## src/rtl/riscv_loader_pkg.sv

```systemverilog
// Shared definitions for the boot-time RAM loader: command bytes, FSM states
// and load targets.
package riscv_loader_pkg;

    localparam logic [7:0] CMD_IMEM = 8'h01;
    localparam logic [7:0] CMD_DMEM = 8'h02;
    localparam logic [7:0] CMD_RUN  = 8'h03;

    typedef enum logic [2:0] {
        ST_IDLE,
        ST_CNT_LO,
        ST_CNT_HI,
        ST_DATA,
        ST_WRITE,
        ST_RUN,
        ST_ERR
    } state_t;

    typedef enum logic {
        TGT_IMEM,
        TGT_DMEM
    } target_t;

endpackage

```

## src/rtl/ram_loader_if.sv

```systemverilog
// Byte-stream input and memory-write bus of the RAM loader. The loader is the
// slave side; the byte source / memory side uses the master modport.
interface ram_loader_if #(
    parameter int unsigned ADDR_WIDTH = 10
);
    logic                  in_valid;
    logic [7:0]            in_data;
    logic                  in_ready;
    logic                  wr_en;
    logic [ADDR_WIDTH-1:0] wr_addr;
    logic [31:0]           wr_data;
    logic                  fetch_ram_load;
    logic                  mem_ram_load;

    modport master (
        output in_valid, in_data,
        input  in_ready, wr_en, wr_addr, wr_data, fetch_ram_load, mem_ram_load
    );

    modport slave (
        input  in_valid, in_data,
        output in_ready, wr_en, wr_addr, wr_data, fetch_ram_load, mem_ram_load
    );
endinterface

```

## src/rtl/ram_loader_byte_packer.sv

```systemverilog
// Little-endian 4-byte word assembler: byte k lands in bits [8k+7:8k]; done
// pulses for one cycle after the fourth byte, alongside the completed word.
module byte_packer (
    input  logic        clock,
    input  logic        reset,
    input  logic        in_en,
    input  logic [7:0]  in_byte,
    output logic [31:0] word,
    output logic        last,
    output logic        done
);
    logic [1:0] idx;

    assign last = (idx == 2'd3);

    // NOTE: the word register is reset too, because wr_data must read 0 out of
    // reset and a partial word must never survive a mid-packet reset.
    always_ff @(posedge clock) begin
        if (reset) begin
            idx  <= 2'd0;
            word <= 32'd0;
            done <= 1'b0;
        end else begin
            done <= 1'b0;
            if (in_en) begin
                word[{idx, 3'b000} +: 8] <= in_byte;
                idx                      <= idx + 2'd1;
                done                     <= last;
            end
        end
    end
endmodule

```

## src/rtl/ram_loader.sv

```systemverilog
// Boot-time loader: parses header/count/word packets from a byte stream,
// writes instruction or data memory, then releases the core from reset.
module ram_loader #(
    parameter int unsigned ADDR_WIDTH = 10,
    parameter logic [7:0]  CMD_IMEM   = riscv_loader_pkg::CMD_IMEM,
    parameter logic [7:0]  CMD_DMEM   = riscv_loader_pkg::CMD_DMEM,
    parameter logic [7:0]  CMD_RUN    = riscv_loader_pkg::CMD_RUN
) (
    input  logic         clock,
    input  logic         reset,
    ram_loader_if.slave  bus,
    output logic         core_hold,
    output logic         error
);
    import riscv_loader_pkg::*;

    localparam logic [16:0] MAX_WORDS = 17'(1) << ADDR_WIDTH;

    state_t                state;
    target_t               target;
    logic [15:0]           count;
    logic [ADDR_WIDTH:0]   word_idx;
    logic [ADDR_WIDTH:0]   next_idx;
    logic [ADDR_WIDTH-1:0] wr_addr_q;
    logic                  in_ready_q;
    logic                  fetch_q;
    logic                  mem_q;
    logic [15:0]           count_in;
    logic                  xfer;
    logic                  last_word;
    logic [31:0]           packed_word;
    logic                  pack_last;
    logic                  pack_done;

    assign xfer      = bus.in_valid && in_ready_q;
    assign count_in  = {bus.in_data, count[7:0]};
    assign next_idx  = word_idx + (ADDR_WIDTH + 1)'(1);
    assign last_word = (16'(next_idx) == count);

    byte_packer u_packer (
        .clock   (clock),
        .reset   (reset),
        .in_en   (xfer && (state == ST_DATA)),
        .in_byte (bus.in_data),
        .word    (packed_word),
        .last    (pack_last),
        .done    (pack_done)
    );

    assign bus.in_ready       = in_ready_q;
    assign bus.wr_en          = pack_done;
    assign bus.wr_addr        = wr_addr_q;
    assign bus.wr_data        = packed_word;
    assign bus.fetch_ram_load = fetch_q;
    assign bus.mem_ram_load   = mem_q;

    // NOTE: all state and outputs are registered with non-blocking assignments
    // so every output changes only on the clock edge after its cause.
    always_ff @(posedge clock) begin
        if (reset) begin
            state      <= ST_IDLE;
            target     <= TGT_IMEM;
            count      <= 16'd0;
            word_idx   <= '0;
            wr_addr_q  <= '0;
            in_ready_q <= 1'b1;
            fetch_q    <= 1'b0;
            mem_q      <= 1'b0;
            core_hold  <= 1'b1;
            error      <= 1'b0;
        end else begin
            case (state)
                ST_IDLE: if (xfer) begin
                    if (bus.in_data == CMD_IMEM) begin
                        target <= TGT_IMEM;
                        state  <= ST_CNT_LO;
                    end else if (bus.in_data == CMD_DMEM) begin
                        target <= TGT_DMEM;
                        state  <= ST_CNT_LO;
                    end else if (bus.in_data == CMD_RUN) begin
                        state      <= ST_RUN;
                        in_ready_q <= 1'b0;
                        core_hold  <= 1'b0;
                    end else begin
                        state      <= ST_ERR;
                        in_ready_q <= 1'b0;
                        error      <= 1'b1;
                    end
                end
                ST_CNT_LO: if (xfer) begin
                    count[7:0] <= bus.in_data;
                    state      <= ST_CNT_HI;
                end
                ST_CNT_HI: if (xfer) begin
                    count[15:8] <= bus.in_data;
                    word_idx    <= '0;
                    if (count_in == 16'd0) begin
                        state <= ST_IDLE;
                    end else if ({1'b0, count_in} > MAX_WORDS) begin
                        state      <= ST_ERR;
                        in_ready_q <= 1'b0;
                        error      <= 1'b1;
                    end else begin
                        state   <= ST_DATA;
                        fetch_q <= (target == TGT_IMEM);
                        mem_q   <= (target == TGT_DMEM);
                    end
                end
                ST_DATA: if (xfer && pack_last) begin
                    state      <= ST_WRITE;
                    in_ready_q <= 1'b0;
                    wr_addr_q  <= word_idx[ADDR_WIDTH-1:0];
                end
                ST_WRITE: begin
                    word_idx   <= next_idx;
                    in_ready_q <= 1'b1;
                    if (last_word) begin
                        state   <= ST_IDLE;
                        fetch_q <= 1'b0;
                        mem_q   <= 1'b0;
                    end else begin
                        state <= ST_DATA;
                    end
                end
                ST_RUN: state <= ST_RUN;
                ST_ERR: state <= ST_ERR;
                default: begin
                    state      <= ST_ERR;
                    in_ready_q <= 1'b0;
                    fetch_q    <= 1'b0;
                    mem_q      <= 1'b0;
                    error      <= 1'b1;
                end
            endcase
        end
    end
endmodule

```

## src/flat_wrapper.sv

```systemverilog
// flat-port wrapper written by rule: the top's interface ports become plain ports
module ram_loader_flat import riscv_loader_pkg::*;
#(
    parameter int unsigned ADDR_WIDTH = 10,
    parameter logic [7:0]  CMD_IMEM   = riscv_loader_pkg::CMD_IMEM,
    parameter logic [7:0]  CMD_DMEM   = riscv_loader_pkg::CMD_DMEM,
    parameter logic [7:0]  CMD_RUN    = riscv_loader_pkg::CMD_RUN
)
  (clock, reset, core_hold, error, bus_in_valid, bus_in_data, bus_in_ready, bus_wr_en, bus_wr_addr, bus_wr_data, bus_fetch_ram_load, bus_mem_ram_load);
  ram_loader_if #(.ADDR_WIDTH(ADDR_WIDTH)) bus_i ();
  input  logic clock;
  input  logic reset;
  output logic core_hold;
  output logic error;
  input wire logic [$bits(bus_i.in_valid)-1:0] bus_in_valid;
  input wire logic [$bits(bus_i.in_data)-1:0] bus_in_data;
  output wire logic [$bits(bus_i.in_ready)-1:0] bus_in_ready;
  output wire logic [$bits(bus_i.wr_en)-1:0] bus_wr_en;
  output wire logic [$bits(bus_i.wr_addr)-1:0] bus_wr_addr;
  output wire logic [$bits(bus_i.wr_data)-1:0] bus_wr_data;
  output wire logic [$bits(bus_i.fetch_ram_load)-1:0] bus_fetch_ram_load;
  output wire logic [$bits(bus_i.mem_ram_load)-1:0] bus_mem_ram_load;
  assign bus_i.in_valid = bus_in_valid;
  assign bus_i.in_data = bus_in_data;
  assign bus_in_ready = bus_i.in_ready;
  assign bus_wr_en = bus_i.wr_en;
  assign bus_wr_addr = bus_i.wr_addr;
  assign bus_wr_data = bus_i.wr_data;
  assign bus_fetch_ram_load = bus_i.fetch_ram_load;
  assign bus_mem_ram_load = bus_i.mem_ram_load;
  ram_loader #(.ADDR_WIDTH(ADDR_WIDTH), .CMD_IMEM(CMD_IMEM), .CMD_DMEM(CMD_DMEM), .CMD_RUN(CMD_RUN)) u_core (.clock(clock), .reset(reset), .bus(bus_i), .core_hold(core_hold), .error(error));
endmodule
```

## config.mk

```make
export PLATFORM = ihp-sg13g2
export DESIGN_NAME = ram_loader_flat
export DESIGN_NICKNAME = d
export VERILOG_FILES = /design/src/rtl/riscv_loader_pkg.sv /design/src/rtl/ram_loader_if.sv /design/src/rtl/ram_loader_byte_packer.sv /design/src/rtl/ram_loader.sv /design/src/flat_wrapper.sv
export SDC_FILE = /design/constraint.sdc
export NUM_CORES = 1
export LEC_CHECK = 0
export BUFFER_PORTS_ARGS = -buffer_cell sg13g2_buf_2
export CORE_UTILIZATION = 45
export DETAILED_ROUTE_END_ITERATION = 7
export HOLD_SLACK_MARGIN = 0.15
export PLACE_DENSITY = 0.67
export SYNTH_ARGS = -nofsm -noshare
export SYNTH_HDL_FRONTEND = slang
export SYNTH_SLANG_ARGS = --single-unit
export TNS_END_PERCENT = 30
```

## constraint.sdc

```tcl
create_clock -name clock -period 1.3 [get_ports clock]
set_input_delay 0.26 -clock clock [delete_from_list [all_inputs] [get_ports clock]]
set_output_delay 0.26 -clock clock [all_outputs]
set_load 0.02 [all_outputs]
```

==> results of run 1 <==
[through the flow]
stage               worst slack [ns]  hold WS (ns)  instances  power (uW)  instance area, um^2
detailed placement          -0.04357        0.2857        700        4432                 9299
CTS                        -0.007538        0.1771        734        6109                 9798
floorplan                  0.0007129        0.2756        598        4181                 8500
finish                       0.01703        0.1939        737        6084                 9859
global placement            -0.02486        0.2832        700        4411                 9299
global route                -0.07693        0.1807        737        6365                 9859
[cells in the final DEF, fill, tap and decap left out, types with 9 or more instances in the layout]
| cell type | synthesis | layout |
|---|---|---|
| inv_1 | 10 | 25 |
| o21ai_1 | 26 | 26 |
| a22oi_1 | 9 | 9 |
| nand2b_1 | 11 | 11 |
| tiehi | 1 | 81 |
| nand2_1 | 136 | 135 |
| a21oi_1 | 79 | 79 |
| buf_8 | 5 | 22 |
| buf_1 | 37 | 72 |
| and2_1 | 10 | 10 |
| buf_2 | 5 | 74 |
| xnor2_1 | 11 | 11 |
| nor2_1 | 31 | 30 |
| dfrbpq_1 | 81 | 78 |
[flip-flops by register name, summed over array words and instances, names as in the netlist]
| name | flops |
|---|---|
| u_core.count | 16 |
| u_core.bus.in_ready | 1 |
| u_core.bus.mem_ram_load | 1 |
| u_core.core_hold | 1 |
| u_core.bus.fetch_ram_load | 1 |
| u_core.u_packer.word | 32 |
| u_core.target | 1 |
| u_core.bus.wr_addr | 10 |
| u_core.u_packer.done | 1 |
| u_core.u_packer.idx | 2 |
| u_core.error | 1 |
| u_core.state | 3 |
| u_core.word_idx | 11 |
[worst max-delay path, delay by kind of cell (launching register included)]
family	cells	cell delay (ns)
buffers and inverters	1	0.12
and+or+nand+nor	4	0.60
xor gates and xnor gates	1	0.10
AOI/OAI and AO/OA	1	0.14
DFF	1	0.20
[final cells by class]
class	instances	area [um^2]	share of cell area [%]
Sequential cell	81	3974	40.30
Multi-Input combinational cell	377	3375	34.23
Timing Repair Buffer	156	1395	14.15
Clock inverter	15	81.65	0.8281
Inverter	10	54.43	0.5521
Clock buffer	17	391.9	3.975
Tie cell	81	587.9	5.962
[per-layer routing]
metal | global-route usage (%) | up-vias
Metal1 | - | 2134
Metal2 | 21.85 | 1773
Metal3 | 11.73 | 115
Metal4 | 0.03239 | 0
Metal5 | 0 | -
[worst max-delay path by stage]
stage,start,endpoint,slack [ns],cells after the start
after global placement,bus_in_valid,u_core.bus.wr_addr[6],-0.02,8
after global routing,u_core.word_idx[3],u_core.state[0],-0.08,7
after CTS,u_core.word_idx[0],u_core.bus.fetch_ram_load,-0.008,8
after floorplan,u_core.word_idx[2],u_core.state[0],0.0007,8
after detailed placement,bus_in_valid,u_core.bus.wr_addr[6],-0.04,8
final,u_core.word_idx[2],u_core.state[0],0.02,7
[where the power goes]
group	switching (uW)	internal (uW)	total [uW]
clock network	702	962	1660
registers	56.4	3510	3570
logic	541	308	849
[cell usage after synthesis, drive strengths merged, types with 4 or more instances]
cell,instances
o21ai,26
buf,49
dfrbpq,81
xnor2,11
nor2,34
a22oi,9
or2,5
inv,10
nand2,136
nand3,6
nor4,7
nand2b,11
nor2b,7
nand4,8
or4,4
and2,10
nor3,7
a21oi,79
[cell families after synthesis]
kind of cell,synth area share (%)
AOI/OAI and AO/OA,13.60
xor gates and xnor gates,2.566
buffers and inverters,7.286
DFF,50.11
muxes,0.6873
other,0.09164
and+or+nand+nor,25.66
[timing repair]
action,4_1_cts,5_1_grt
resized for setup,0,10
endpoints found under the hold margin,1,0
setup endpoints to repair,4,23
setup buffers,1,3
hold buffers,1,0
pin swaps,0,9
==> metrics.md, run 1 <==
| Metric | Value |
|---|---|
| Max IR drop VDD | `9.963 mV` |
| Grt total ovfl | `0` |
| Routed vias | `4,022` |
| Clk root buf | `buf_4` |
| Starting density of the core | `around 47%` |
| CTS tree | `built` |
| # diodes | `0` |
| Top post-synthesis cells by area | `dfrbpq_1 50%, nand2_1 12%, a21oi_1 9.0%` |
| Reg2reg path depth | `7` |
| First-pass GRT wire length | `26,010 um` |
| Drt drc | `0` |
| Worst reg2reg path startpoint | `u_core.word_idx[2]` |
| Port-buffer cells | `58` |
| Clock latency on the worst-skew pair | `roughly 0.34 ns` |
| Failing checks | `max-fanout violations` |
| Core Region | `0.01696 mm^2` |
| Synth warnings | `1` |
| ANT nets after route | `0` |
| Unique masters post-synth | `34` |
| Relative slew slack | `around nine tenths` |
| Worst setup SP type | `flop` |
| Final Core Density | `58.12%` |
| # H-tree levels | `4` |
| Slowest cell delay on critical path | `around 0.21 ns` |
| Worst slew pin tran | `0.2372 ns` |
| Final net count | `735` |
| Clock Tree Buf Depth | `2` |
| Max-fanout violation count | `1` |
| Hold WC Path Type | `in2reg` |
| Vias in the first global route | `roughly 4,000` |
| Uppermost layer routed | `Metal4` |
| Die Wd | `167.7 um` |
| Fmax | `0.7794 GHz` |
| Setup crit end kind | `flop` |
| Layout filler cell count | `between 900 and 1,000` |
| CP required | `around 1.5 ns` |
| Final number of hold-violating endpoints | `0` |
| Post-route minimum period | `1.283 ns` |
| GRT Overall Usage | `slightly above 8%` |
| Die area | `between 0.02 and 0.03 mm^2` |
| Routed wire length on Metal3 | `between 6000 and 7000 um` |
| Min-delay src | `bus_in_data[1]` |
| Worst-path clk slew | `about 0.030 ns` |
| I/O pins | `59` |
| Post-Synthesis Cells | `518` |
| Initial antenna violation count | `0` |
| WS Path Type | `reg2reg` |
| Final Max Tran Viols | `0` |
| Largest net degree at the start of global routing | `17` |
| RSZ-0062 raised after global routing | `yes` |
| CP cell instances | `and4_1 > and4_2 > xnor2_1 > nand4_1 > buf_2 > o21ai_1 > nand3_1` |
| Most common flop cell mapped by yosys | `dfrbpq_1` |
| Metal2 WL | `between 8000 and 9000 um` |
| Crit-path slowest cell | `and4_2` |
| Clock sinks | `about 80` |
| Leak | `just under 0.5 uW` |
| Tap Count | `0` |
| Final wirelength | `15,940 um` |
| Via density | `around 5.5` |
| Top-area cell type share of the netlist area | `~50%` |
| Row cnt | `34` |
| Reg2Reg Setup Slack | `roughly 0.017 ns` |
| TNS Setup | `0 ns` |
| Fraction of layout cells with a size suffix above 1 | `approximately 15%` |
| Fin Clk Skew | `roughly 0.0050 ns` |
| Metal4 WL post-DR | `768 um` |
| Worst EP arrival | `roughly 1.5 ns` |
| Max cap viols | `0` |
| Worst flop-to-flop path endpoint | `u_core.state[0]` |
| Initial DRC count | `200` |
| RePlAce Congestion | `about 0.52` |
| Status | `finished, violations left` |
| HPWL after DPL | `12,280 um` |
| FF+latch count, synth | `between 80 and 90` |
| WL/cell | `~22 um` |
| Register area share after synthesis | `around half` |
| Synth area leader | `dfrbpq_1` |
| Syn Std Cell Area | `about 0.0079 mm^2` |
| Final setup fails | `0` |
| Die height | `167.7 um` |
| Area growth syn-to-layout | `24.49%` |
| Num CTS Buffers | `17` |
| Min-Delay Endpoint | `u_core.target` |
| Initial DRT Pass Iterations | `4` |
| Fin crit share | `between 90% and 100%` |
| Hold Crit Depth | `3` |
| Pwr dens | `between 600 and 700 mW/mm^2` |
| Avg Inst Size Synth | `approximately 15 um^2` |
| CP max FO | `4` |
Note: power is estimated with default switching activity, not from simulation.
==> inputs of run 2 (changes only) <==
--- a/config.mk
+++ b/config.mk
@@ -9,7 +9,7 @@
 export CORE_UTILIZATION = 45
 export DETAILED_ROUTE_END_ITERATION = 7
 export HOLD_SLACK_MARGIN = 0.15
-export PLACE_DENSITY = 0.67
+export PLACE_DENSITY = 0.65
 export SYNTH_ARGS = -nofsm -noshare
 export SYNTH_HDL_FRONTEND = slang
 export SYNTH_SLANG_ARGS = --single-unit
==> constraint.sdc (replaced) <==
create_clock -name clock -period 1.4 [get_ports clock]
set_input_delay 0.28 -clock clock [delete_from_list [all_inputs] [get_ports clock]]
set_output_delay 0.28 -clock clock [all_outputs]
set_load 0.02 [all_outputs]
==> metrics.md, run 2 (synthesized netlist as in run 1, its figures left out) <==
| Metric | Value |
|---|---|
| HPWL after DPL | `12,260 um (-0.23%)` |
| Pint | `4414 uW (-7.7%)` |
| I/O pins | `59 (unchanged)` |
| Reg power frac | `59.3% (+0.6 points)` |
| RePlAce Congestion | `0.4887 (-5.5%)` |
| Die area | `0.02811 mm^2 (unchanged)` |
| Fin area | `0.009535 mm^2 (-3.3%)` |
| Worst slew pin tran | `0.2668 ns (+0.02963 ns)` |
| Max cap viols | `0 (unchanged)` |
| Port-buffer cells | `58 (unchanged)` |
| Routed vias | `3,887 (-3.4%)` |
| Grt total ovfl | `0 (unchanged)` |
| Comb power frac | `13.2% (-0.8 points)` |
| Core Region | `0.01696 mm^2 (unchanged)` |
| Area growth syn-to-layout | `20.39%` |
| Drt drc | `0 (unchanged)` |
| Clock latency on the worst-skew pair | `0.34 ns (about the same)` |
| Initial antenna violation count | `0 (unchanged)` |
| Final number of hold-violating endpoints | `0 (unchanged)` |
| Layout filler cell count | `975 (+0.41%)` |
| CP cell instances | `dlygate4sd3_1 > buf_2 > nor4_1 > nand2b_1 > buf_2 > or4_1 > a21oi_1 > o21ai_1 > nand3_1` |
| Fraction of layout cells with a size suffix above 1 | `13.08% (-2.1 points)` |
| Tap Count | `0 (unchanged)` |
| Relative slew slack | `89.36% (-1.2 points)` |
| Final setup fails | `0 (unchanged)` |
| WS Path Type | `in2reg` |
| Biggest register | `u_core.u_packer.word` |
| Clk pwr share | `27.5% (about the same)` |
| Post-route minimum period | `1.347 ns` |
| ANT nets after route | `0 (unchanged)` |
| Final Max Tran Viols | `0 (unchanged)` |
| Initial DRT Pass Iterations | `4 (unchanged)` |
| Clock Tree Buf Depth | `2 (unchanged)` |
| WL/cell | `21.85 um (+1.0%)` |
| Hold WC Path Type | `in2reg` |
| Pwr dens | `588.1 mW/mm^2 (-4.7%)` |
| Starting density of the core | `46.68% (unchanged)` |
| Vias in the first global route | `3,869 (-3.7%)` |
| Fmax | `around 0.74 GHz` |
| Commonest non-fill, non-tap cell in the layout | `nand2_1` |
| Final net count | `709 (-3.5%)` |
| Failing checks | `max-fanout violations` |
| Fin Clk Skew | `0.003458 ns (-0.001527 ns)` |
| Row cnt | `34 (unchanged)` |
| RSZ-0062 raised after global routing | `yes` |
| Max IR drop VDD | `27.59 mV (+180%)` |
| Worst-path clk slew | `0.04 ns (about the same)` |
| CP required | `1.62 ns (+0.11 ns)` |
| Initial DRC count | `218 (+9.0%)` |
| GRT Overall Usage | `7.723% (-0.38 points)` |
| Min-delay src | `bus_in_data[4]` |
| Crit-path slowest cell | `dlygate4sd3_1` |
| Clock sinks | `81 (unchanged)` |
| Via density | `5.467 (+0.18%)` |
| Fin crit share | `between 90% and 100%` |
| Final Core Density | `56.20% (-1.9 points)` |
| Setup crit end kind | `flop` |
| First-pass GRT wire length | `24,970 um (-4.0%)` |
| Sw Share | `21.27% (-0.077 points)` |
| Worst EP arrival | `1.56 ns (+0.07 ns)` |
| Die height | `167.7 um (unchanged)` |
| Most common cell on crit path | `buf_2` |
| Clk root buf | `buf_4` |
| Final wirelength | `15,530 um (-2.5%)` |
| Worst setup SP type | `primary input` |
| Final setup margin | `0.05335 ns (+0.03633 ns)` |
| Max-fanout violation count | `1 (unchanged)` |
| Largest net degree at the start of global routing | `17 (unchanged)` |
| Metal2 WL | `8625 um (+0.81%)` |
| Worst Setup SP | `bus_in_data[7]` |
| Routed wire length on Metal3 | `6362 um (-3.8%)` |
| Num CTS Buffers | `17 (unchanged)` |
| DP Worst Slack | `-0.02470 ns (+0.01888 ns)` |
| # diodes | `0 (unchanged)` |
| Postcts setup bufs | `0 (-1)` |
| # H-tree levels | `4 (unchanged)` |
| Metal4 WL post-DR | `532 um (-31%)` |
| Biggest regs | `u_core.u_packer.word: 32 flops, u_core.count: 16 flops, u_core.word_idx: 11 flops` |
| Worst reg2reg path startpoint | `u_core.word_idx[1]` |
| Die Wd | `167.7 um (unchanged)` |
| CTS tree | `built` |
| Leak | `0.4977 uW (+3.0%)` |
| Dpl cell area | `0.009041 mm^2 (-2.8%)` |
| Status | `finished, violations left` |
| Max reg flops | `32 (unchanged)` |
| Slowest cell delay on critical path | `0.38 ns (+0.17 ns)` |
| Switching power | `1193 uW (-8.2%)` |
| CP max FO | `5 (+1)` |
| Commonest non-fill, non-tap cells in the layout | `136 x nand2_1, 81 x dfrbpq_1, 81 x tiehi` |
==> run 2: changes by cell type in the layout (fill, tap and decap cells not counted), sizes merged <==
cell / delta
buf: -26
==> run 2: power groups by stage <==
stage | clock network [uW] | registers [uW] | logic (uW)
final | 1540 | 3320 | 739
after global routing | 1680 | 3330 | 834
after CTS | 1580 | 3320 | 735
after detailed placement | 0 | 3360 | 730
after global placement | 0 | 3350 | 718
after floorplan | 0 | 3340 | 540
==> run 2: timing repair <==
item | in CTS | in global routing
hold endpoints to repair | 1 | 0
resized for setup | 0 | 2
endpoints found under the setup margin | 0 | 21
hold buffers | 1 | 0
==> run 2: metrics by stage <==
step                      cells  hold WS [ns]  total power (uW)  setup TNS (ns)
final                       711        0.1691              5608               0
after global routing        711        0.1544              5843        -0.01161
after CTS                   711        0.1604              5642               0
after detailed placement    678        0.2896              4089        -0.07913
after global placement      678        0.2848              4073       -0.007033
after floorplan             598        0.2756              3882               0
==> run 2: final cells by class <==
type                    count  area, um^2  area share, %
clock buffers              17       391.9          4.110
clock inverters            15       81.65         0.8563
inverters                  10       54.43         0.5709
multi-input cells         377        3368          35.32
flip-flops and latches     81        3968          41.62
tie cells                  81       587.9          6.166
repair buffers            130        1083          11.36
==> run 2: metal layers <==
| metal | track usage, % | up-vias | part of all wire, % |
|---|---|---|---|
| Metal1 | - | 2077 | - |
| Metal2 | 21.04 | 1707 | 56 |
| Metal3 | 11.03 | 101 | 41 |
| Metal5 | 0 | - | 0.077 |
| Metal4 | 0 | 2 | 3.4 |
==> run 2: path summary, 6_finish.rpt <==
kind | endpoint | slack, ns | cells past startpoint
min reg2reg | u_core.bus.wr_addr[5] | 0.30 | 2
max | u_core.state[0] | 0.05 | 9
max reg2reg | u_core.state[0] | 0.12 | 6
min | u_core.count[4] | 0.17 | 3
==> run 2: worst max-delay path: cells and delay by family <==
family / cells / cell delay [ns]
AOI/OAI and AO/OA: 2 / 0.18
buffers and inverters: 3 / 0.59
and+or+nand+nor: 4 / 0.51
==> inputs of run 3 (changes only) <==
--- a/config.mk
+++ b/config.mk
@@ -6,6 +6,7 @@
 export NUM_CORES = 1
 export LEC_CHECK = 0
 export BUFFER_PORTS_ARGS = -buffer_cell sg13g2_buf_2
+export CORE_ASPECT_RATIO = 1.4
 export CORE_UTILIZATION = 45
 export DETAILED_ROUTE_END_ITERATION = 7
 export HOLD_SLACK_MARGIN = 0.15
==> metrics.md, run 3 (synthesized netlist as in run 1, its figures left out) <==
| Metric | Value |
|---|---|
| Status | `finished, violations left` |
| Failing checks | `max-fanout violations` |
| CP max FO | `4 (-1)` |
| Fin area | `0.009916 mm^2 (+4.0%)` |
| Metal4 WL post-DR | `996 um (+87%)` |
| Final setup fails | `0 (unchanged)` |
| Drt drc | `0 (unchanged)` |
| Fin Clk Skew | `0.006862 ns (+0.003404 ns)` |
| Crit-path leading delay family | `simple AND/OR/NAND/NOR gates` |
| Num CTS Buffers | `17 (unchanged)` |
| Switching power | `1329 uW (+11%)` |
| Hold Crit Depth | `2 (-1)` |
| Max-fanout violation count | `1 (unchanged)` |
| Metal2 WL | `8715 um (+1.0%)` |
| Clk pwr share | `38.2% (+11 points)` |
| # hold bufs at CTS | `0 (-1)` |
| Area growth syn-to-layout | `25.20%` |
| CP cell instances | `and4_1 > and4_2 > xnor2_1 > nand4_1 > o21ai_1 > nand3_1` |
| TNS Setup | `0 ns (unchanged)` |
| HPWL after DPL | `12,570 um (+2.6%)` |
| Post-route minimum period | `1.268 ns (-0.07887 ns)` |
| Max cap viols | `0 (unchanged)` |
| GRT Overall Usage | `7.988% (+0.26 points)` |
| Commonest non-fill, non-tap cells in the layout | `136 x nand2_1, 81 x tiehi, 79 x a21oi_1, 79 x dfrbpq_1, 68 x buf_2` |
| Routed vias | `3,918 (+0.80%)` |
| CTS tree | `built` |
| Metal4 Use GR | `0.4249% (+0.42 points)` |
| Die area | `0.02824 mm^2 (+0.47%)` |
| # diodes | `0 (unchanged)` |
| GRT busiest layer | `Metal2` |
| WS Path Type | `reg2reg` |
| Worst-path clk slew | `0.03 ns (about the same)` |
| Clock sinks | `81 (unchanged)` |
| GR Util Metal3 | `10.69% (-0.34 points)` |
| Vias in the first global route | `3,930 (+1.6%)` |
| Non-Filler Instances | `708 (-0.42%)` |
| Dpl cell area | `0.009061 mm^2 (+0.22%)` |
| Sw Share | `20.12% (-1.1 points)` |
| Leak | `0.5120 uW (+2.9%)` |
| Commonest non-fill, non-tap cell in the layout | `nand2_1` |
| I/O pins | `59 (unchanged)` |
| Fraction of layout cells with a size suffix above 1 | `14.12% (+1.0 points)` |
| Crit-path slowest cell | `dfrbpq_2` |
| Fin crit share | `90.56% (-5.6 points)` |
| Worst hold margin | `0.1655 ns (-0.003649 ns)` |
| Pwr dens | `665.9 mW/mm^2 (+13%)` |
| RePlAce Congestion | `0.5098 (+4.3%)` |
| Reg power frac | `50.4% (-8.9 points)` |
| Max reg flops | `32 (unchanged)` |
| Initial antenna violation count | `0 (unchanged)` |
| Die Wd | `147.1 um (-12%)` |
| Worst EP arrival | `1.44 ns (-0.12 ns)` |
| Final Max Tran Viols | `0 (unchanged)` |
| Setup crit end kind | `flop` |
| Final setup margin | `0.1322 ns (+0.07887 ns)` |
| Tap Count | `0 (unchanged)` |
| Biggest register | `u_core.u_packer.word` |
| Row cnt | `41 (+21%)` |
| Reg2reg path depth | `6 (unchanged)` |
| Comb power frac | `11.4% (-1.8 points)` |
| Initial DRC count | `262 (+20%)` |
| Starting density of the core | `45.69% (-0.99 points)` |
| Port-buffer cells | `58 (unchanged)` |
| Final number of hold-violating endpoints | `0 (unchanged)` |
| Slowest cell delay on critical path | `0.20 ns (-0.18 ns)` |
| Pint | `5274 uW (+19%)` |
| Fmax | `0.7888 GHz (+6.2%)` |
| WP buf/inv | `0 (-3)` |
| DP Cell Count | `675 (-0.44%)` |
| Final wirelength | `15,730 um (+1.3%)` |
| Hold WC Path Type | `in2reg` |
| Biggest regs | `u_core.u_packer.word: 32 flops, u_core.count: 16 flops, u_core.word_idx: 11 flops` |
| Relative slew slack | `89.86% (+0.50 points)` |
| CP required | `1.57 ns (-0.05 ns)` |
| Via density | `5.534 (+1.2%)` |
| Largest net degree at the start of global routing | `17 (unchanged)` |
| Max IR drop VDD | `10.92 mV (-60%)` |
| Routed wire length on Metal3 | `6022 um (-5.3%)` |
| Clk root buf | `buf_8` |
| Grt total ovfl | `0 (unchanged)` |
| Initial DRT Pass Iterations | `4 (unchanged)` |
| GRT Metal2 Usage | `22.31% (+1.3 points)` |
| DP Worst Slack | `-0.02371 ns (+0.0009926 ns)` |
| Clock latency on the worst-skew pair | `0.30 ns (-0.04 ns)` |
| First-pass GRT wire length | `25,260 um (+1.2%)` |
| Clock Tree Buf Depth | `2 (unchanged)` |
| Final net count | `706 (-0.42%)` |
| Die height | `192.0 um (+14%)` |
| ANT nets after route | `0 (unchanged)` |
| Critical path depth | `6 (-3)` |
| # H-tree levels | `4 (unchanged)` |
| Worst slew pin tran | `0.2543 ns (-0.01252 ns)` |
| Worst setup SP type | `flop` |
| WL/cell | `22.22 um (+1.7%)` |
| RSZ-0062 raised after global routing | `no` |
| Core Region | `0.01733 mm^2 (+2.2%)` |
[run 3: through the flow]
step                utilization (%)  power [uW]
finish                        57.21        6603
CTS                           57.07        6631
detailed placement            52.28        4098
global placement              52.28        4082
floorplan                         -        3882
global route                  57.21        6852
[run 3: timing repair]
item	in CTS	in global routing
setup buffers	0	1
gates resized for setup	0	5
setup endpoints to repair	0	5
[run 3: final timing paths]
kind                          from               endpoint  slack (ns)
max             u_core.word_idx[3]        u_core.state[0]        0.13
min                          reset          u_core.target        0.17
max reg2reg     u_core.word_idx[3]        u_core.state[0]        0.13
min reg2reg  u_core.bus.wr_addr[2]  u_core.bus.wr_addr[2]        0.29
[run 3: routing by layer]
metal   vias to the layer above  part of all wire [%]
Metal1                     2070                     -
Metal2                     1724                    55
Metal3                      124                    38
Metal4                        0                   6.3
Metal5                        -                     0
[run 3: power groups by stage]
stage          Combinational [uW]  Sequential, uW  Clock (uW)
6_report                      756            3330        2520
5_1_grt                       854            3340        2660
4_1_cts                       746            3330        2560
3_5_place_dp                  743            3360           0
3_3_place_gp                  729            3350           0
2_1_floorplan                 540            3340           0
[run 3: cell type report]
type                    count  area, um^2
multi-input cells         377        3371
clock inverters            15       81.65
inverters                  10       54.43
flip-flops and latches     81        3972
repair buffers            127        1100
fillers                   973        7417
clock buffers              17       749.3
tie cells                  81       587.9
[run 3: worst reg2reg max path: stages, from the launching register on]
cell,delay [ns]
dfrbpq_2,0.20
and4_1,0.19
and4_2,0.20
xnor2_1,0.10
nand4_1,0.18
o21ai_1,0.17
nand3_1,0.10
